File: src/rtl/shift_feed_fifo.sv
// Buffers valid/ready producer words and drains one per cycle into shift_reg as a registered we_o/data_o pair.
// Optional build macro SHIFT_FEED_FIFO_BYPASS_EN: empty-FIFO words go straight to data_o in one edge.
module shift_feed_fifo #(
  parameter int Width = 8,
  parameter int Depth = 4
) (
  input  logic                     clk_i,
  input  logic                     rst_ni,
  input  logic                     valid_i,
  output logic                     ready_o,
  input  logic [Width-1:0]         data_i,
  input  logic                     en_i,
  output logic                     we_o,
  output logic [Width-1:0]         data_o,
  output logic [$clog2(Depth):0]   count_o,
  output logic                     full_o,
  output logic                     empty_o
);

  localparam int PtrW = $clog2(Depth);
  localparam int CntW = PtrW + 1;

  logic [Width-1:0] mem [Depth];
  logic [PtrW-1:0]  wr_ptr;
  logic [PtrW-1:0]  rd_ptr;

  logic push;
  logic pop;
  logic bypass;
  logic push_mem;

  // Handshake: a word transfers on an edge where valid_i && ready_o; ready_o
  // depends only on registered count and rst_ni, never on valid_i or en_i.
  assign full_o  = (count_o == CntW'(Depth));
  assign empty_o = (count_o == '0);
  assign ready_o = rst_ni && !full_o;

  assign push = valid_i && ready_o;
  assign pop  = en_i && !empty_o;

`ifdef SHIFT_FEED_FIFO_BYPASS_EN
  assign bypass = empty_o && en_i && push;
`else
  assign bypass = 1'b0;
`endif

  // A bypassed word never touches memory, pointers or count.
  assign push_mem = push && !bypass;

  always_ff @(posedge clk_i) begin
    if (push_mem) begin
      mem[wr_ptr] <= data_i;
    end
  end

  always_ff @(posedge clk_i) begin
    if (!rst_ni) begin
      wr_ptr  <= '0;
      rd_ptr  <= '0;
      count_o <= '0;
    end else begin
      if (push_mem) begin
        wr_ptr <= wr_ptr + PtrW'(1);
      end
      if (pop) begin
        rd_ptr <= rd_ptr + PtrW'(1);
      end
      case ({push_mem, pop})
        2'b10:   count_o <= count_o + CntW'(1);
        2'b01:   count_o <= count_o - CntW'(1);
        default: count_o <= count_o;
      endcase
    end
  end

  always_ff @(posedge clk_i) begin
    if (!rst_ni) begin
      we_o   <= 1'b0;
      data_o <= '0;
    end else begin
      we_o <= pop || bypass;
      if (bypass) begin
        data_o <= data_i;
      end else if (pop) begin
        data_o <= mem[rd_ptr];
      end
    end
  end

endmodule

File: config.mk
export PLATFORM = ihp-sg13g2
export DESIGN_NAME = shift_feed_fifo
export DESIGN_NICKNAME = d
export VERILOG_FILES = /design/src/rtl/shift_feed_fifo.sv
export SDC_FILE = /design/constraint.sdc
export NUM_CORES = 1
export LEC_CHECK = 0
export BUFFER_PORTS_ARGS = -buffer_cell sg13g2_buf_2
export CAP_MARGIN = 10
export CORE_MARGIN = 20
export CORE_UTILIZATION = 40
export CTS_CLUSTER_SIZE = 8
export DETAILED_ROUTE_END_ITERATION = 7
export GPL_TIMING_DRIVEN = 1
export SLEW_MARGIN = 10
export SYNTH_ARGS = -nofsm -noshare
export SYNTH_HDL_FRONTEND = slang
export SYNTH_SLANG_ARGS = --single-unit
File: constraint.sdc
create_clock -name clk_i -period 1.2 [get_ports clk_i]
set_input_delay 0.24 -clock clk_i [delete_from_list [all_inputs] [get_ports clk_i]]
set_output_delay 0.24 -clock clk_i [all_outputs]
set_load 0.01 [all_outputs]
## Word level (Yosys, flattened, before mapping)

Memory sizes are Yosys's and may differ from the RTL's. A register that Yosys moved wholly into a read port is not among the register bits.
Cells that the tools add are included.

| operators by class | value |
|---|---|
| divide/modulo/power cells | 0 |
| shift operators | 0 |
| bitwise logic cells | 0 |
| $lt $le $gt $ge | 0 |
| mux-type cells | 3 |
| $mul | 0 |
| equality and inequality tests | 3 |
| reduce and logical (&&, ||, !) cells | 8 |
| $add $sub $neg | 4 |

Operators with widths:

| cell | count |
|---|---|
| $pmux 3 s2 | 1 |
| $add 2x1->2 const B | 2 |
| $add 3x1->3 const B | 1 |
| $eq 3x3->1 const B | 1 |
| $logic_and 1x1->1 | 3 |
| $logic_not 1->1 | 3 |
| $logic_not 3->1 | 1 |
| $sub 3x1->3 const B | 1 |
| $eq 2x1->1 const B | 1 |
| $eq 2x2->1 const B | 1 |
| $mux 1 | 2 |
| $reduce_bool 2->1 | 1 |

| word-level totals | value |
|---|---|
| register bits | 8 |
| latch bits | 0 |
| output and inout bits | 15 |
| memories | 1 |
| RAM bits | 32 |
| bits in read-only memories | 0 |

Memory list:

| name | depth | width | read ports | clocked after Yosys merged registers in | wr ports | line | text |
|---|---|---|---|---|---|---|---|
| mem | 4 | 8 | 1 | 1 | 1 | 23 | `logic [Width-1:0] mem [Depth];` |

## Depth between registers and ports, before layout

Gate-level depths: netlist of run 1.

| depth | value |
|---|---|
| word-level depth | 6 |
| depth in mapped cells | 6 |
| depth with buffers taken out | 4 |

## Worst setup path after synthesis of run 1

Ideal clock, no wire load.

| timing | value |
|---|---|
| path kind | reg2reg |
| start point | reg count_o[0] |
| end point | mem mem[1][0] |
| path slack | 44 ps |
| arrival | 1034 ps |
| stages on the path, launching flop included | 5 |
| clock period less this slack | 1156 ps |
| path through | dfrbpq_1 -> nand2b_2 -> o21ai_1 -> nor3_2 -> mux2_1 |

| on the way | value |
|---|---|
| word-level cells in the longest chain between the ends | 6 |

Ends and longest elaborated chain:

| item | line | text |
|---|---|---|
| from (decl) | 15 | `output logic [$clog2(Depth):0] count_o,` |
| from (signal assigned) | 69 | `2'b10: count_o <= count_o + CntW'(1);` |
| from (signal assigned) | 70 | `2'b01: count_o <= count_o - CntW'(1);` |
| from (signal assigned) | 71 | `default: count_o <= count_o;` |
| $eq 3x3->1 | 34 | `assign full_o = (count_o == CntW'(Depth));` |
| $logic_not 1->1 | 36 | `assign ready_o = rst_ni && !full_o;` |
| $logic_and 1x1->1 | 36 |  |
| $logic_and 1x1->1 | 38 | `assign push = valid_i && ready_o;` |
| $mux 1 | 51 | `if (push_mem) begin` |
| $mux 1 (implied by the code) | 52 | `mem[wr_ptr] <= data_i;` |
| to (decl) | 23 |  |

No other way between the ends.

## Final worst setup path of run 1

| timing | value |
|---|---|
| start point | reg count_o[0] |
| end point | out empty_o |

| on the way | value |
|---|---|
| word-level cells in the longest chain between the ends | 1 |

Ends and longest elaborated chain:

| item | line | text |
|---|---|---|
| $logic_not 3->1 | 35 | `assign empty_o = (count_o == '0);` |
| to (decl) | 17 | `output logic empty_o` |

No other way between the ends.

==> impl_results.md, run 1 <==
* Sequential area share after synthesis at 0.591
* DR WL Metal3 at 3060 µm
* CTS tree: built
* Tot GR Track Use at 0.0468
* Layout area overhead at 20.2%
* GP Congestion at 0.494
* Max-fanout violation count at 0
* Slew margin rel. at 0.909
* Max-Cap Viols at 0
* CTS sink cnt at 48
* Die Width at 140 µm
* Top routing layer in use: Metal5
* FP Rows at 25
* Grt total ovfl at 0
* Status: complete, no violations
* Nets at 277
* Initial DRC Count at 37
* DR DRC count at 0
* Reg2Reg Depth at 6
* Slew Limit Fails at 0
* CTS max path bufs at 2
* Worst Hold Class: input port to register
* Most frequent cell after synthesis: dfrbpq_1
* H-tree depth at 3
* Tap cells at 0
* Initial antenna violation count at 0
* Placed Cells at 252
* Hold Path Stages at 2
* Top post-synthesis cells by count: dfrbpq_1 (48), mux2_1 (32), o21ai_1 (13), inv_1 (12), nor2_1 (9)
* Vias in the first global route at 1,493
* Clock buffer count from CTS at 9
* Leak at 311 nW
* I/O Buffers at 26
* Hold WS at 224 ps
* Worst Tran Pin Value at 229 ps
* Crit path max fanout at 8
* CP Capture Type: output pin
* DIE HEIGHT at 140 µm
* Worst setup path class: register to output pin
* Synth Flop Type: dfrbpq_1
* Worst Skew at 2.59 ps
* # IOs at 27
* Fin crit period at 1100 ps
* Metal4 WL at 40 µm
* Post-Layout Cell Count at 263
* Critical Path RT at 960 ps
* Via density at 5.34
* Synth warn at 1
* Pre-antenna DRT Iters at 4
* Period utilisation layout at 0.916
* Top cell type's share of synthesized area at 0.591
* CTS Root Buffer Type: buf_4
* Worst EP arrival at 860 ps
* Max frequency at 910 MHz
* Final setup viols at 0
* Mapped Cells at 165
* Die ar. at 19,500 µm²
* PD cells at 837 nW/µm²
* RSZ-0062 raised after global routing: false
* Final hold vios at 0
* Filler Cells Inserted at 531
* Layout cell share with drive strength beyond 1 at 0.183
* Ant. Diodes at 0
* Clock insertion delay at the later pin of the skew report at 230 ps
* Via count at 1,405
* Routed wire length at 6320 µm
* Seq cells post-synth at 48
* Worst-path clk slew at 40 ps
* Routed length per instance at 24.0 µm
* Largest net degree at the start of global routing at 9
* Synthesized area at 3980 µm²
* First-pass GRT wire length at 9840 µm
* Final ANT Viol Nets at 0
* Setup_tns at 0 ps
* Max IR drop VDD at 4420 µV
* Synth area leaders: dfrbpq_1 (59%), mux2_1 (15%), mux4_1 (7.7%)
* Starting Density at 0.424
* Unique masters post-synth at 25
* Core area at 9390 µm²
* Syn avg cell area at 24.1 µm²
* Yosys top cell by area: dfrbpq_1
* Nature of the critical path startpoint: register
* DP Wirelength at 4860 µm
* Metal2 WL at 3210 µm
placed cells by master (no fill, tap or decap), types with 8 or more instances in the layout:
master and instances:
dfrbpq_1 48, tiehi 48, buf_2 33, mux2_1 32, buf_1 15, o21ai_1 13, inv_1 12, buf_4 10
nor2_1 9, mux4_1 8, nand3_1 8
stage by stage:
stage | cell area, µm² | power [mW] | setup slack (ps) | util
5_1_grt | 4780 | 4.15 | 13.9 | 0.509
4_1_cts | 4770 | 4.03 | 63.2 | 0.508
2_1_floorplan | 4320 | 3.24 | 44.3 | -
3_3_place_gp | 4620 | 3.42 | 20.8 | 0.493
6_report | 4780 | 4.00 | 101 | 0.509
3_5_place_dp | 4620 | 3.43 | 6.68 | 0.493
registers in the layout, indices dropped and copies added, names as in the netlist:
signal	count
wr_ptr	2
data_o	8
rd_ptr	2
we_o	1
mem	32
count_o	3
repair_timing:
| action | 4_1_cts | 5_1_grt |
|---|---|---|
| setup endpoints to repair | 4 | 2 |
| pin swaps | 1 | 0 |
| setup buffers | 2 | 0 |
| gates cloned | 0 | 0 |
| hold buffers | 0 | 0 |
| resized for setup | 0 | 2 |
| hold endpoints to repair | 0 | 0 |
final cells by class:
cell class / count / area [µm²] / share of cell area
clock buffers: 9 / 131 / 0.0273
inverters: 12 / 65.3 / 0.0137
multi-input cells: 97 / 1460 / 0.306
flip-flops and latches: 48 / 2350 / 0.492
tie cells: 48 / 348 / 0.0729
repair buffers: 49 / 423 / 0.0884
power by group:
group,internal (mW),switching (mW)
sequential,2.65,0.127
combinational,0.382,0.242
clock,0.275,0.325
total,3.31,0.694
cell families (layout without fill, tap and decap cells):
family | after synthesis | after routing | synth area share
AOI/OAI and AO/OA | 18 | 18 | 0.0415
DFF | 48 | 48 | 0.591
and+or+nand+nor | 34 | 34 | 0.0834
muxes | 40 | 40 | 0.223
other | 1 | 48 | 0.00182
xor gates and xnor gates | 5 | 5 | 0.0182
buffers and inverters | 19 | 70 | 0.0415
path summary, 6_finish.rpt:
path	start	end	slack, ps
hold / removal	data_i[0]	mem[1][0]	220
setup / recovery	count_o[0]	empty_o	100
hold reg to reg	data_o[5]	data_o[5]	290
setup reg to reg	count_o[0]	mem[2][3]	110
worst max-delay path, cell delays in order (launching register included):
cell and delay [ps]:
dfrbpq_1 190, buf_1 150, nor3_2 120, buf_1 100
buf_2 80
routing by layer:
| metal | GRT usage | vias to the layer above |
|---|---|---|
| Metal5 | 0 | - |
| Metal1 | - | 781 |
| Metal2 | 0.107 | 609 |
| Metal3 | 0.0829 | 13 |
| Metal4 | 0 | 2 |
Power figures use the tool's default switching activity.
==> run 2: changes to the inputs <==
--- a/config.mk
+++ b/config.mk
@@ -5,7 +5,7 @@
 export SDC_FILE = /design/constraint.sdc
 export NUM_CORES = 1
 export LEC_CHECK = 0
-export BUFFER_PORTS_ARGS = -buffer_cell sg13g2_buf_2
+export BUFFER_PORTS_ARGS = -buffer_cell sg13g2_buf_1
 export CAP_MARGIN = 10
 export CORE_MARGIN = 20
 export CORE_UTILIZATION = 40
==> impl_results.md, run 2 (same netlist as run 1, synthesis figures left out) <==
* Tap cells at 0
* GP Congestion at 0.499
* Pre-antenna DRT Iters at 4
* Reg2Reg Depth at 6
* Ant. Diodes at 0
* Core area at 9390 µm²
* PnR worst setup slack at 108 ps
* Hold Path Stages at 2
* Max reg flops at 32
* Worst Hold Class: input port to register
* DR DRC count at 0
* Hold Path End: mem[2][1]
* Clock buffer count from CTS at 9
* Max-Cap Viols at 0
* Grt total ovfl at 0
* Routed wire length at 6320 µm
* Share of power burned in registers at 0.692
* Fin crit period at 1090 ps
* Slew Limit Fails at 0
* Hold path start: data_i[1]
* Worst setup path class: register to output pin
* Clk pwr share at 0.153
* Critical Path RT at 960 ps
* CTS Hold Bufs at 0
* CTS max path bufs at 2
* CTS tree: built
* Largest regs: mem: 32 flops, data_o: 8 flops, count_o: 3 flops
* Max frequency at 916 MHz
* Nets at 273
* R2R Path End: mem[0][6]
* Period utilisation layout at 0.910
* PD cells at 839 nW/µm²
* Psw at 0.699 mW
* H-tree depth at 3
* DP Wirelength at 4690 µm
* Initial antenna violation count at 0
* First-pass GRT wire length at 9870 µm
* CP Capture Type: output pin
* Max IR drop VDD at 7500 µV
* Most frequent cells in the layout: dfrbpq_1 (48), tiehi (48), buf_1 (34), mux2_1 (32), o21ai_1 (13)
* Final ANT Viol Nets at 0
* Clock insertion delay at the later pin of the skew report at 230 ps
* Crit path max fanout at 7
* Via density at 5.34
* Leak at 311 nW
* Die ar. at 19,500 µm²
* Layout cell share with drive strength beyond 1 at 0.0965
* CTS Root Buffer Type: buf_4
* Final setup viols at 0
* Biggest register: mem
* Slew margin rel. at 0.921
* Tot GR Track Use at 0.0472
* Nature of the critical path startpoint: register
* RSZ-0062 raised after global routing: false
* Power, Total at 4.00 mW
* Pre-CTS setup slack at 53.3 ps
* Starting Density at 0.424
* Worst-path clk slew at 40 ps
* FP Rows at 25
* # IOs at 27
* Sequence of cells on the critical path: buf_1, nor2_1, nor2_1, buf_1
* Pint at 3.30 mW
* Setup_tns at 0 ps
* CTS sink cnt at 48
* Initial DRC Count at 41
* Die Width at 140 µm
* Worst EP arrival at 850 ps
* Layout area overhead at 20.0%
* Max-fanout violation count at 0
* Filler Cells Inserted at 533
* I/O Buffers at 26
* Sw frac at 0.175
* Vias in the first global route at 1,539
* Worst Skew at 5.94 ps
* Via count at 1,384
* Largest net degree at the start of global routing at 9
* Worst Tran Pin Value at 198 ps
* CP Launch Point: count_o[1]
* Slowest cell on the critical path: dfrbpq_1
* Final hold vios at 0
* Worst R2R Start: count_o[0]
* Logic pwr share at 0.155
* DIE HEIGHT at 140 µm
* Status: complete, no violations
* Routed length per instance at 24.4 µm
* CP peak stage delay at 240 ps
* Flop2flop setup slack at 160 ps
[run 2: changes by cell type in the layout (fill, tap and decap cells not counted), sizes merged]
cell / before / now
buf: 58 / 54
[run 2: area by class of cell]
class                   instances  area [µm²]  area share
multi-input cells              97        1460       0.306
tie cells                      48         348      0.0730
clock buffers                   9         131      0.0274
flip-flops and latches         48        2350       0.493
inverters                      12        65.3      0.0137
repair buffers                 45         415      0.0870
[run 2: metrics by stage]
stage / area [µm²] / cells / utilization / hold slack, ps
global placement: 4620 / 249 / 0.492 / 277
global route: 4770 / 259 / 0.508 / 222
detailed placement: 4620 / 249 / 0.492 / 283
floorplan: 4320 / 212 / - / 292
CTS: 4750 / 258 / 0.506 / 231
finish: 4770 / 259 / 0.508 / 241
[run 2: layer usage]
layer,vias up,global-route usage,wire length [µm]
Metal2,605,0.111,3250
Metal5,-,0,0
Metal4,0,0,26
Metal1,771,-,-
Metal3,8,0.0816,3040
[run 2: repair_timing]
| item | 4_1_cts | 5_1_grt |
|---|---|---|
| setup endpoints to repair | 0 | 3 |
| gates resized for setup | 0 | 3 |
| setup buffers | 0 | 1 |
[run 2: power groups by stage]
| stage | registers, mW | clock network, mW | logic, mW |
|---|---|---|---|
| 3_5_place_dp | 2.80 | 0 | 0.618 |
| 4_1_cts | 2.77 | 0.636 | 0.623 |
| 2_1_floorplan | 2.77 | 0 | 0.466 |
| 6_report | 2.77 | 0.612 | 0.622 |
| 5_1_grt | 2.80 | 0.689 | 0.685 |
| 3_3_place_gp | 2.80 | 0 | 0.609 |
[run 2: worst max-delay path by stage]
stage	end	slack [ps]	depth (start not counted)
global route	ready_o	20	4
global placement	mem[1][7]	50	6
floorplan	mem[1][0]	40	4
detailed placement	mem[1][0]	50	6
finish	ready_o	110	4
CTS	empty_o	40	4
[run 2: worst max-delay path, delay by kind of cell (launching register included)]
family	cells	cell delay, ps
flip-flops	1	240
AND/OR/NAND/NOR	2	130
buffers and inverters	2	260
